## src/rtl/uart_msg_pkg.sv

```systemverilog
// Shared definitions for the UART message streamer: controller states and
// the register map of the AXI-Lite UART it talks to.
package uart_msg_pkg;

  typedef enum logic [3:0] {
    IDLE,
    FETCH,
    EVAL,
    POLL_AR,
    POLL_R,
    WRITE,
    RESP,
    GAP,
    DONE
  } state_t;

  localparam logic [3:0] TX_FIFO = 4'h4;
  localparam logic [3:0] STAT    = 4'h8;
  localparam int         TX_FULL = 3;

endpackage

```

## src/rtl/axil_wr_beat.sv

```systemverilog
// Single-beat AXI-Lite write: AW and W are raised together, each drops on its
// own handshake, then B is accepted once both address and data have gone out.
module axil_wr_beat (
  input  logic       clk,
  input  logic       rst,
  input  logic       go,
  input  logic [3:0] addr,
  input  logic [7:0] data,
  output logic [3:0] awaddr,
  output logic       awvalid,
  input  logic       awready,
  output logic [7:0] wdata,
  output logic       wvalid,
  input  logic       wready,
  input  logic [1:0] bresp,
  input  logic       bvalid,
  output logic       bready,
  output logic       data_done,
  output logic       resp_done,
  output logic       resp_err
);

  logic [3:0] awaddr_q, awaddr_d;
  logic [7:0] wdata_q, wdata_d;
  logic       awvalid_q, awvalid_d;
  logic       wvalid_q, wvalid_d;
  logic       bready_q, bready_d;

  always_ff @(posedge clk or posedge rst) begin
    if (rst) begin
      awaddr_q  <= '0;
      wdata_q   <= '0;
      awvalid_q <= 1'b0;
      wvalid_q  <= 1'b0;
      bready_q  <= 1'b0;
    end else begin
      awaddr_q  <= awaddr_d;
      wdata_q   <= wdata_d;
      awvalid_q <= awvalid_d;
      wvalid_q  <= wvalid_d;
      bready_q  <= bready_d;
    end
  end

  // bready rises in the same edge that retires the last of AW/W.
  always_comb begin
    awaddr_d  = awaddr_q;
    wdata_d   = wdata_q;
    awvalid_d = awvalid_q;
    wvalid_d  = wvalid_q;
    bready_d  = bready_q;
    data_done = 1'b0;
    if (go) begin
      awaddr_d  = addr;
      wdata_d   = data;
      awvalid_d = 1'b1;
      wvalid_d  = 1'b1;
    end else begin
      if (awvalid_q && awready) awvalid_d = 1'b0;
      if (wvalid_q && wready)   wvalid_d  = 1'b0;
      if ((awvalid_q || wvalid_q) && !awvalid_d && !wvalid_d) begin
        bready_d  = 1'b1;
        data_done = 1'b1;
      end
      if (bready_q && bvalid) bready_d = 1'b0;
    end
  end

  assign awaddr    = awaddr_q;
  assign wdata     = wdata_q;
  assign awvalid   = awvalid_q;
  assign wvalid    = wvalid_q;
  assign bready    = bready_q;
  assign resp_done = bready_q && bvalid;
  assign resp_err  = bready_q && bvalid && (bresp != 2'b00);

endmodule

```

## src/rtl/uart_msg_streamer.sv

```systemverilog
// Streams a terminated byte string from a synchronous message memory into an
// AXI-Lite UART, polling the TX-full status bit before every byte.
module uart_msg_streamer
  import uart_msg_pkg::*;
#(
  parameter int          ADDR_WIDTH = 7,
  parameter int          MAX_LEN    = 127,
  parameter int          GAP_CYCLES = 16,
  parameter logic [7:0]  TERM_BYTE  = 8'h00,
  parameter logic [7:0]  SKIP0      = 8'hE4,
  parameter logic [7:0]  SKIP1      = 8'hFF
) (
  input  logic                  clk,
  input  logic                  rst,
  input  logic                  start,
  input  logic [ADDR_WIDTH-1:0] msg_base,
  input  logic                  abort,
  output logic [ADDR_WIDTH-1:0] mem_addr,
  input  logic [7:0]            mem_data,
  output logic [3:0]            awaddr,
  output logic                  awvalid,
  input  logic                  awready,
  output logic [7:0]            wdata,
  output logic                  wvalid,
  input  logic                  wready,
  input  logic [1:0]            bresp,
  input  logic                  bvalid,
  output logic                  bready,
  output logic [3:0]            araddr,
  output logic                  arvalid,
  input  logic                  arready,
  input  logic [7:0]            rdata,
  input  logic [1:0]            rresp,
  input  logic                  rvalid,
  output logic                  rready,
  output logic                  busy,
  output logic                  done,
  output logic                  err,
  output logic [7:0]            sent_cnt
);

  localparam int GAP_LAST = (GAP_CYCLES > 0) ? GAP_CYCLES - 1 : 0;
  localparam int GW       = (GAP_LAST > 0) ? $clog2(GAP_LAST + 1) : 1;

  state_t                state_q, state_d;
  logic [ADDR_WIDTH-1:0] addr_q, addr_d;
  logic [7:0]            sent_cnt_q, sent_cnt_d;
  logic [7:0]            byte_q, byte_d;
  logic [GW-1:0]         gap_cnt_q, gap_cnt_d;
  logic                  err_q, err_d;
  logic                  abort_q, abort_d;
  logic                  wr_go, wr_data_done, wr_resp_done, wr_resp_err;
  logic                  unused_rdata;

  assign unused_rdata = ^{rdata[7:TX_FULL+1], rdata[TX_FULL-1:0]};

  always_ff @(posedge clk or posedge rst) begin
    if (rst) begin
      state_q    <= IDLE;
      addr_q     <= '0;
      sent_cnt_q <= '0;
      byte_q     <= '0;
      gap_cnt_q  <= '0;
      err_q      <= 1'b0;
      abort_q    <= 1'b0;
    end else begin
      state_q    <= state_d;
      addr_q     <= addr_d;
      sent_cnt_q <= sent_cnt_d;
      byte_q     <= byte_d;
      gap_cnt_q  <= gap_cnt_d;
      err_q      <= err_d;
      abort_q    <= abort_d;
    end
  end

  // Once an AR or AW/W has been handed out, abort is only remembered and acted
  // on when that transaction has fully finished, so the bus never sees a cut.
  always_comb begin
    state_d    = state_q;
    addr_d     = addr_q;
    sent_cnt_d = sent_cnt_q;
    byte_d     = byte_q;
    gap_cnt_d  = gap_cnt_q;
    err_d      = err_q;
    abort_d    = abort_q;
    wr_go      = 1'b0;
    arvalid    = 1'b0;
    araddr     = '0;
    rready     = 1'b0;
    case (state_q)
      IDLE: begin
        if (start && !abort) begin
          addr_d     = msg_base;
          sent_cnt_d = '0;
          err_d      = 1'b0;
          abort_d    = 1'b0;
          state_d    = FETCH;
        end
      end
      FETCH: state_d = abort ? DONE : EVAL;
      EVAL: begin
        byte_d = mem_data;
        if (abort || mem_data == TERM_BYTE || sent_cnt_q == 8'(MAX_LEN)) begin
          state_d = DONE;
        end else if (mem_data == SKIP0 || mem_data == SKIP1) begin
          addr_d  = addr_q + 1'b1;
          state_d = FETCH;
        end else begin
          state_d = POLL_AR;
        end
      end
      POLL_AR: begin
        arvalid = 1'b1;
        araddr  = STAT;
        if (arready) begin
          if (abort) abort_d = 1'b1;
          state_d = POLL_R;
        end else if (abort) begin
          state_d = DONE;
        end
      end
      POLL_R: begin
        rready = 1'b1;
        if (abort) abort_d = 1'b1;
        if (rvalid) begin
          if (rresp != 2'b00) err_d = 1'b1;
          if (abort_q || abort) begin
            state_d = DONE;
          end else if (rdata[TX_FULL] || rresp != 2'b00) begin
            state_d = POLL_AR;
          end else begin
            wr_go   = 1'b1;
            state_d = WRITE;
          end
        end
      end
      WRITE: begin
        if (abort) abort_d = 1'b1;
        if (wr_data_done) state_d = RESP;
      end
      RESP: begin
        if (abort) abort_d = 1'b1;
        if (wr_resp_done) begin
          if (wr_resp_err) err_d = 1'b1;
          addr_d     = addr_q + 1'b1;
          sent_cnt_d = sent_cnt_q + 1'b1;
          gap_cnt_d  = '0;
          if (abort_q || abort)  state_d = DONE;
          else if (GAP_CYCLES == 0) state_d = FETCH;
          else                   state_d = GAP;
        end
      end
      GAP: begin
        if (abort)                            state_d = DONE;
        else if (gap_cnt_q == GW'(GAP_LAST))  state_d = FETCH;
        else                                  gap_cnt_d = gap_cnt_q + 1'b1;
      end
      DONE: begin
        abort_d = 1'b0;
        state_d = IDLE;
      end
      default: state_d = IDLE;
    endcase
  end

  axil_wr_beat u_wr (
    .clk       (clk),
    .rst       (rst),
    .go        (wr_go),
    .addr      (TX_FIFO),
    .data      (byte_q),
    .awaddr    (awaddr),
    .awvalid   (awvalid),
    .awready   (awready),
    .wdata     (wdata),
    .wvalid    (wvalid),
    .wready    (wready),
    .bresp     (bresp),
    .bvalid    (bvalid),
    .bready    (bready),
    .data_done (wr_data_done),
    .resp_done (wr_resp_done),
    .resp_err  (wr_resp_err)
  );

  assign mem_addr = addr_q;
  assign busy     = (state_q != IDLE);
  assign done     = (state_q == DONE);
  assign err      = err_q;
  assign sent_cnt = sent_cnt_q;

endmodule

```

## config.mk

```make
export PLATFORM = ihp-sg13g2
export DESIGN_NAME = uart_msg_streamer
export DESIGN_NICKNAME = d
export VERILOG_FILES = /design/src/rtl/uart_msg_pkg.sv /design/src/rtl/axil_wr_beat.sv /design/src/rtl/uart_msg_streamer.sv
export SDC_FILE = /design/constraint.sdc
export NUM_CORES = 1
export LEC_CHECK = 0
export ABC_AREA = 1
export BUFFER_PORTS_ARGS = -buffer_cell sg13g2_buf_2
export CORE_MARGIN = 20
export CORE_UTILIZATION = 58
export CTS_CLUSTER_SIZE = 8
export DETAILED_ROUTE_END_ITERATION = 7
export GPL_TIMING_DRIVEN = 0
export PLACE_DENSITY = 0.89
export SLEW_MARGIN = 20
export SYNTH_ARGS = -nofsm -noshare
export SYNTH_HDL_FRONTEND = slang
export SYNTH_HIERARCHICAL = 1
export SYNTH_SLANG_ARGS = --single-unit
```

## constraint.sdc

```tcl
create_clock -name clk -period 2.4 [get_ports clk]
set_input_delay 0.24 -clock clk [delete_from_list [all_inputs] [get_ports clk]]
set_output_delay 0.24 -clock clk [all_outputs]
set_load 0.1 [all_outputs]
```

==> Yosys cells after proc, flatten, opt, wreduce, memory -nomap -nowiden <==
Index checks and enable logic that the tools add are counted.
{ "word_totals": {"register_bits": 45, "word_cells": 129, "input_bits": 36} }
{ "classes": {"muxes": 53, "reduce_logical": 35, "eq_ne": 25, "n_addsub": 3, "bitwise": 1} }
{ "ops": {"columns": ["cell", "count"], "rows": [
  ["$mux 4", 16],
  ["$pmux 4 s8", 1],
  ["$mux 7", 4],
  ["$mux 1", 23],
  ["$pmux 7 s3", 1],
  ["$eq 4x3->1 const B", 4],
  ["$eq 8x8->1 const B", 2],
  ["$mux 8", 2],
  ["$ne 2x2->1 const B", 8],
  ["$pmux 8 s2", 1],
  ["$reduce_and 6->1", 2],
  ["$reduce_bool 2->1", 5],
  ["$add 8x1->8 const B", 1],
  ["$eq 4x2->1 const B", 2],
  ["$eq 4x4->1 const B", 2],
  ["$eq 8x7->1 const B", 1],
  ["$logic_not 8->1", 1],
  ["$pmux 4 s2", 1],
  ["$reduce_bool 4->1", 2],
  ["$add 7x1->7 const B", 1],
  ["$logic_and 1x1->1", 7],
  ["$logic_or 1x1->1", 6],
  ["$ne 2x1->1 const B", 3],
  ["$ne 3x3->1 const B", 2],
  ["other kinds (15)", 19]
]} }

==> Longest topological paths before layout <==
Gate-level depths: netlist of run 1.
{ "depth": {"ltp_word": 14, "ltp_mapped": 15} }

==> Hierarchy <==
The synthesis of run 1 kept the hierarchy.
{ "by_module_without_submodules": {"columns": ["module", "area_per_inst_um2", "n_inst", "cells_each"], "rows": [
  ["uart_msg_streamer", 3606.9, 1, 275],
  ["axil_wr_beat", 1184.8, 1, 48]
]} }

==> Worst setup path after synthesis of run 1 <==
OpenSTA, ideal clock, no wires.
{ "synth_timing": {"path_type": "register -> register", "startpoint": "register state_q[2]", "endpoint": "register state_q[1]", "synth_period_minus_slack_ps": 1687, "path_buffers": 0, "stages_incl_launch_ff": 11, "setup_ps": 123, "arrival_time_ps": 1564, "slack_ps": 713, "path_cell_list": "dfrbpq_1 > inv_4 > nor2_2 > nand2_2 > nor2_1 > nand2_1 > o21ai_1 > nor2_1 > nand2_1 > nor2_1 > a21oi_1"} }
{ "synth_between": {"elab_chain_len": 5} }
{ "synth_rtl": {"columns": ["item", "line_no", "text"], "rows": [
  ["start, declared", "uart_msg_streamer.sv:45", "state_t state_q, state_d;"],
  ["start signal, assigned", "uart_msg_streamer.sv:67", "state_q <= state_d;"],
  ["$eq 4x3->1", "uart_msg_streamer.sv:91", "case (state_q)"],
  ["$mux 1", "uart_msg_streamer.sv:91", null],
  ["$mux 1", "axil_wr_beat.sv:53", "if (go) begin"],
  ["$ne 2x1->1 (no source line)", null, null],
  ["$reduce_and 6->1 (no source line)", null, null]
]} }
Parallel ways exist; a longest one is shown, timed or not.
A chain may end at the register's enable or synchronous reset.

==> Worst setup path after layout of run 1 <==
{ "layout_timing": {"startpoint": "register state_q[2]", "endpoint": "register state_q[1]"} }
{ "layout_between": {"elab_chain_len": 5} }
{ "layout_rtl": {"columns": ["item", "line_no", "text"], "rows": [
  ["$eq 4x3->1", "uart_msg_streamer.sv:91", null],
  ["$mux 1", "uart_msg_streamer.sv:91", null],
  ["net wr_go", "uart_msg_streamer.sv:52", "logic wr_go, wr_data_done, wr_resp_done, wr_resp_err;"],
  ["$mux 1", "axil_wr_beat.sv:53", null],
  ["net wr_data_done", "uart_msg_streamer.sv:52", null],
  ["$ne 2x1->1 (no source line)", null, null],
  ["$reduce_and 6->1 (no source line)", null, null]
]} }
The timed path passes the listed nets, and every way through them passes these cells.

==> flow_summary.json, run 1 <==
{
  "yosysSeqAreaShare_pct": 49.1,
  "cp_cell_sequence": "inv_4 -> nor2_2 -> nand3_1 -> nor2_1 -> nand2_1 -> nor2_1 -> buf_16 -> a21oi_2 -> nand2_1 -> inv_1 -> o21ai_1 -> nor2_1 -> nand2_1 -> nor2_1 -> a21oi_1",
  "reg2reg_from": "state_q[2]",
  "path_clk_slew_ns": 0.05,
  "ys_top_cells_by_area": "dfrbpq_1 49%, nand2_1 8.2%, nand3_1 5.3%",
  "rsz0062_at_grt": "no",
  "min_path_type": "input pin to register",
  "relSlewSlack_pct": 88.4,
  "cts_resized": 0,
  "synth_top_area_cell": "dfrbpq_1",
  "cts_tree": "built",
  "grt_overflow_total": 0,
  "path_buf_inv": 3,
  "rows": 23,
  "ir_worst_vdd_uv": 5960,
  "fanout_violations": 0,
  "worstPathMaxFanout": 7,
  "crit_family": "simple AND/OR/NAND/NOR gates",
  "core_region_area_um2": 7890,
  "critPathSlowestCell": "dfrbpq_1",
  "die_h_um": 131,
  "ant_nets": 0,
  "wl_per_cell_um": 22.2,
  "yosysMostFrequentCell": "nand2_1",
  "fmax_ghz": 0.576,
  "tightest_slew_ns": 0.291,
  "nFillCells": 381,
  "holdBufCountCts": 0,
  "die_area_um2": 17100,
  "clk_latency_ns": 0.23,
  "io_pins": 75,
  "fin_hold_ws_ns": 0.158,
  "finClkSkew_ns": 0.00798,
  "synth.distinct_cells": 29,
  "initial_utilization_pct": 60.8,
  "grt_pass1_vias": 2345,
  "critPathArrivalTime_ns": 1.84,
  "area_growth_pct": 17.7,
  "taps": 0,
  "viasPerCell": 5.69,
  "p_per_area_nw_per_um2": 604,
  "clockBufferDepth": 2,
  "portBuffers": 64,
  "cap_violations": 0,
  "outcome": "complete, no violations",
  "finalHoldViolations": 0,
  "grtUsageTotal_pct": 7.42,
  "synthFlopType": "dfrbpq_1",
  "yosys_register_bits": 48,
  "dp_hpwl_um": 7660,
  "worst-path-stages": 15,
  "hold_depth": 2,
  "cts_sinks": 48,
  "reg2reg_depth": 15,
  "netlist.area_leader.share_pct": 49.1,
  "drive_above_1_share_pct": 23.9,
  "critPathCaptureType": "register",
  "worst_ep_required_time_ns": 2.50,
  "wl_um": 9230,
  "crit_start": "state_q[2]",
  "grt_antenna_before_repair": 0,
  "crit_path_frequent_cell": "nor2_1",
  "htreeDepth": 3,
  "place.gp.congestion": 0.524,
  "finalMaxSlewViolations": 0,
  "worstSetupPathType": "register to register",
  "min_from": "awready",
  "num_vias": 2363,
  "first_pass_iters": 4,
  "numCtsBuffers": 9,
  "fin_crit_sh_pct": 72.4,
  "cts_setup_buffers": 0,
  "grt_max_degree": 9,
  "regArea_um2": 2350,
  "syn_area_per_cell_um2": 14.8,
  "dieWidth_um": 131,
  "multi_input_area_um2": 2010,
  "start_kind": "register",
  "drtIter0Drc": 123,
  "period_minus_slack_ns": 1.74,
  "yosys-top-cells-count": "54 x nand2_1, 48 x dfrbpq_1, 43 x inv_1, 30 x nor2_1, 28 x nand3_1",
  "layout.nets": 453,
  "cts-root-buf": "buf_4",
  "grt_pass1_wl_um": 14200,
  "leakage_nw": 174,
  "antenna_cells": 0,
  "syn_area_um2": 4790,
  "cpPeakStageDelay_ns": 0.25,
  "syn_inst": 323,
  "finalSetupViolCount": 0,
  "drc": 0,
  "finalSetupTns_ns": 0,
  "ys.warnings.count": 4,
  "final_util_pct": 71.5
}
[sequential cells by signal, indices dropped and copies added (netlist names)]
register / cells
mem_addr: 7
abort_q: 1
u_wr/wdata: 8
byte_q: 8
u_wr/bready: 1
gap_cnt_q: 4
state_q: 4
err: 1
u_wr/wvalid: 1
u_wr/awaddr: 4
u_wr/awvalid: 1
sent_cnt: 8
[worst paths after layout]
path	slack (ns)	end
max in group asynchronous	1.63	gap_cnt_q[1]
min in group asynchronous	0.47	u_wr/awaddr[0]
setup / recovery	0.66	state_q[1]
hold / removal	0.16	u_wr/awvalid
hold reg to reg	0.29	gap_cnt_q[1]
setup reg to reg	0.66	state_q[1]
[power by group]
part | internal (mW) | switching (mW) | total [mW]
clock | 0.138 | 0.159 | 0.297
sequential | 1.47 | 0.127 | 1.60
combinational | 0.400 | 1.11 | 1.51
[kinds of logic (layout without fill, tap and decap cells)]
kind of cell	Yosys count	count (layout)	synth area share (%)
AOI/OAI and AO/OA	50	50	9.88
other	2	7	0.303
xor gates and xnor gates	2	2	0.606
muxes	13	13	5.07
buffers and inverters	55	142	8.60
DFF	48	48	49.1
and+or+nand+nor	153	153	26.5
[placed cells by master, fill, tap and decap left out]
cell type,count
o21ai_1,17
a22oi_1,3
nor2_1,30
nor2b_1,7
tielo,6
a21o_1,1
dfrbpq_1,48
mux2_2,4
mux2_1,9
nand2_1,54
buf_2,64
nand2_2,6
nor2_2,6
inv_1,43
a21oi_2,2
inv_4,2
nor3_2,1
nor3_1,7
nand3_1,28
nand2b_1,10
inv_2,2
buf_16,2
and2_1,1
a21oi_1,27
xnor2_1,2
buf_4,10
nand4_1,2
tiehi,1
or2_1,1
buf_1,19
[metal layers]
metal | vias to the layer above | wire (µm) | part of all wire, % | track usage, %
Metal3 | 50 | 4010 | 43 | 11.3
Metal1 | 1255 | - | - | -
Metal5 | - | 0 | 0 | 0
Metal2 | 1058 | 4850 | 53 | 18.8
Metal4 | 0 | 375 | 4.1 | 0.681
[area by class of cell]
type | count | share of cell area, %
Buffer | 8 | 2.51
Clock buffer | 9 | 2.32
Inverter | 47 | 4.79
Multi-Input combinational cell | 218 | 35.7
Sequential cell | 48 | 41.7
Tie cell | 7 | 0.901
Timing Repair Buffer | 78 | 12.1
[per-stage QoR]
step	cell area (µm²)	total power [mW]	worst slack [ns]	std cells
after floorplan	4830	2.79	0.713	328
after global routing	5640	3.56	0.489	415
after CTS	5640	3.42	0.673	415
after global placement	5410	3.06	0.699	392
final	5640	3.41	0.663	415
after detailed placement	5510	3.12	0.652	406
[worst register-to-register path, stage delays in order, from the launching register on]
cell and delay, ns:
dfrbpq_1 0.25, inv_4 0.06, nor2_2 0.13, nand3_1 0.15, nor2_1 0.11, nand2_1 0.10
nor2_1 0.19, buf_16 0.14, a21oi_2 0.04, nand2_1 0.06, inv_1 0.04, o21ai_1 0.09
nor2_1 0.06, nand2_1 0.09, nor2_1 0.05, a21oi_1 0.06
(Power assumes the default switching activity.)
==> inputs of run 2 (changes only) <==
--- a/config.mk
+++ b/config.mk
@@ -5,14 +5,14 @@
 export SDC_FILE = /design/constraint.sdc
 export NUM_CORES = 1
 export LEC_CHECK = 0
-export ABC_AREA = 1
+export ABC_AREA = 0
 export BUFFER_PORTS_ARGS = -buffer_cell sg13g2_buf_2
 export CORE_MARGIN = 20
-export CORE_UTILIZATION = 58
+export CORE_UTILIZATION = 54
 export CTS_CLUSTER_SIZE = 8
 export DETAILED_ROUTE_END_ITERATION = 7
 export GPL_TIMING_DRIVEN = 0
-export PLACE_DENSITY = 0.89
+export PLACE_DENSITY = 0.83
 export SLEW_MARGIN = 20
 export SYNTH_ARGS = -nofsm -noshare
 export SYNTH_HDL_FRONTEND = slang
==> constraint.sdc (replaced) <==
create_clock -name clk -period 1.8 [get_ports clk]
set_input_delay 0.18 -clock clk [delete_from_list [all_inputs] [get_ports clk]]
set_output_delay 0.18 -clock clk [all_outputs]
set_load 0.1 [all_outputs]
==> run 2 against run 1 <==
Net effect: synthesized cell count decreased by 11%; core utilization decreased by 3.3 points; final area increased by 4.3%; fmax increased by 1.5%; largest cell class unchanged; combinational power increased by 7%; register-to-register slack got worse by 0.57 ns; critical endpoint is now u_wr/wdata[0]; power increased by 18%; first-iteration DRC count increased by 20%; hold slack got worse by 0.0063 ns.
==> flow_summary.json, run 2 <==
{
  "outcome": "complete, no violations",
  "wl_per_cell_um": 25.6,
  "grt_antenna_before_repair": 0,
  "cts_setup_buffers": 0,
  "grt_max_degree": 9,
  "cts_tree": "built",
  "clockBufferDepth": 2,
  "final_util_pct": 68.2,
  "final_common_cell": "buf_2",
  "syn_area_per_cell_um2": 17.1,
  "cts_resized": 0,
  "finalSetupTns_ns": 0,
  "yosysMostFrequentCell": "dfrbpq_1",
  "yosys_register_bits": 48,
  "drtIter0Drc": 148,
  "start_kind": "register",
  "top_layer": "Metal5",
  "cpPeakStageDelay_ns": 0.23,
  "period_minus_slack_ns": 1.71,
  "worstPathMaxFanout": 8,
  "io_pins": 75,
  "cp_cell_sequence": "buf_2 -> buf_1 -> nor3_2 -> nand4_1 -> nor2_2 -> buf_16 -> buf_16 -> buf_1 -> mux2_1",
  "ff2ff_setup_slack_ns": 0.09,
  "wl_metal2_um": 5400,
  "core_region_area_um2": 8620,
  "relSlewSlack_pct": 85.9,
  "finalMaxSlewViolations": 0,
  "worstSetupPathType": "register to register",
  "syn_area_um2": 4930,
  "path_clk_slew_ns": 0.05,
  "path_buf_inv": 5,
  "crit_family": "buffers and inverters",
  "dieWidth_um": 136,
  "yosys-top-cells-count": "48 x dfrbpq_1, 37 x o21ai_1, 28 x mux2_1, 23 x nand2_1, 17 x nor2_1",
  "cap_violations": 0,
  "portBuffers": 63,
  "leakage_nw": 207,
  "worst_ep_required_time_ns": 1.91,
  "grt_pass1_vias": 2355,
  "fmax_ghz": 0.584,
  "yosysSeqAreaShare_pct": 47.7,
  "p_per_area_nw_per_um2": 685,
  "metal3RoutedLength_um": 4300,
  "layout_common_cells": "65 x buf_2, 46 x dfrbpq_1, 37 x o21ai_1",
  "netlist.area_leader.share_pct": 47.7,
  "tightest_slew_ns": 0.353,
  "layout.nets": 422,
  "taps": 0,
  "initial_utilization_pct": 57.2,
  "critPathCaptureType": "register",
  "rsz0062_at_grt": "no",
  "cts_sinks": 48,
  "ant_nets": 0,
  "critPathSlowestCell": "dfrbpq_1",
  "finClkSkew_ns": 0.00980,
  "p_total_mw": 4.03,
  "grtUsageTotal_pct": 7.60,
  "drc": 0,
  "finalHoldViolations": 0,
  "critPathArrivalTime_ns": 1.82,
  "fin_hold_ws_ns": 0.152,
  "holdBufCountCts": 0,
  "first_pass_iters": 4,
  "min_path_type": "input pin to register",
  "clk_latency_ns": 0.23,
  "die_area_um2": 18400,
  "synthFlopType": "dfrbpq_1",
  "htreeDepth": 3,
  "ys.warnings.count": 4,
  "fanout_violations": 0,
  "viasPerCell": 5.96,
  "area_growth_pct": 19.4,
  "place.gp.congestion": 0.521,
  "die_h_um": 136,
  "synth.distinct_cells": 35,
  "num_vias": 2326,
  "syn_inst": 289,
  "ys_top_cells_by_area": "dfrbpq_1 48%, mux2_1 10%, o21ai_1 6.8%",
  "dp_hpwl_um": 7990,
  "grt_overflow_total": 0,
  "wl_um": 10000,
  "numCtsBuffers": 9,
  "grt_pass1_wl_um": 15500,
  "synth_top_area_cell": "dfrbpq_1",
  "ir_worst_vdd_uv": 7900,
  "fin_crit_sh_pct": 95.1,
  "antenna_cells": 0,
  "dr_wl_metal4_um": 273,
  "drive_above_1_share_pct": 23.8,
  "finalSetupViolCount": 0,
  "cts-root-buf": "buf_4",
  "rows": 24
}
[run 2: cell count changes after synthesis, sizes merged, moves of 8 or more]
| cell | before | now |
|---|---|---|
| nand2 | 60 | 24 |
| nor2 | 36 | 17 |
| inv | 47 | 14 |
| mux2 | 13 | 31 |
| nor4 | 0 | 9 |
| and2 | 1 | 9 |
| o21ai | 17 | 37 |
| nand3 | 28 | 11 |
| buf | 8 | 17 |
| a21oi | 29 | 8 |
[run 2: cell families after synthesis]
kind of cell,Yosys count,synth area share (%)
multiplexers,31,11.5
flip-flops,48,47.7
XOR/XNOR,8,2.36
AND/OR/NAND/NOR,117,21.6
buffers and inverters,31,6.33
AO/OA/AOI/OAI,52,10.1
other,2,0.295
[run 2: worst paths after layout]
kind,start,endpoint,cells after the start
hold reg to reg,err,err,2
setup reg to reg,state_q[3],u_wr/wdata[0],9
hold / removal,mem_data[1],byte_q[1],2
max in group asynchronous,rst,sent_cnt[4],4
min in group asynchronous,rst,u_wr/wvalid,3
setup / recovery,state_q[3],u_wr/wdata[0],9
[run 2: per-layer routing]
layer | GRT usage [%] | vias up
Metal2 | 19.8 | 1040
Metal3 | 11.6 | 48
Metal5 | 0 | -
Metal4 | 0 | 3
Metal1 | - | 1235
[run 2: power by group]
group | total [mW] | switching, mW | internal, mW
combinational | 1.61 | 1.05 | 0.565
sequential | 1.95 | 0.144 | 1.81
clock | 0.463 | 0.242 | 0.221
total | 4.03 | 1.43 | 2.60
[run 2: area by class of cell]
type	instances	area (µm²)
fillers	422	2740
flip-flops and latches	48	2360
multi-input cells	208	2280
repair buffers	81	702
plain buffers	17	243
clock buffers	15	174
inverters	14	76.2
tie cells	7	50.8
[run 2: stage by stage]
stage               cells  worst slack (ns)  instance area, µm²
global placement      357             0.271                5580
finish                390            0.0888                5880
floorplan             294            -0.124                5010
detailed placement    375             0.143                5710
global route          390            0.0186                5880
CTS                   390             0.124                5880
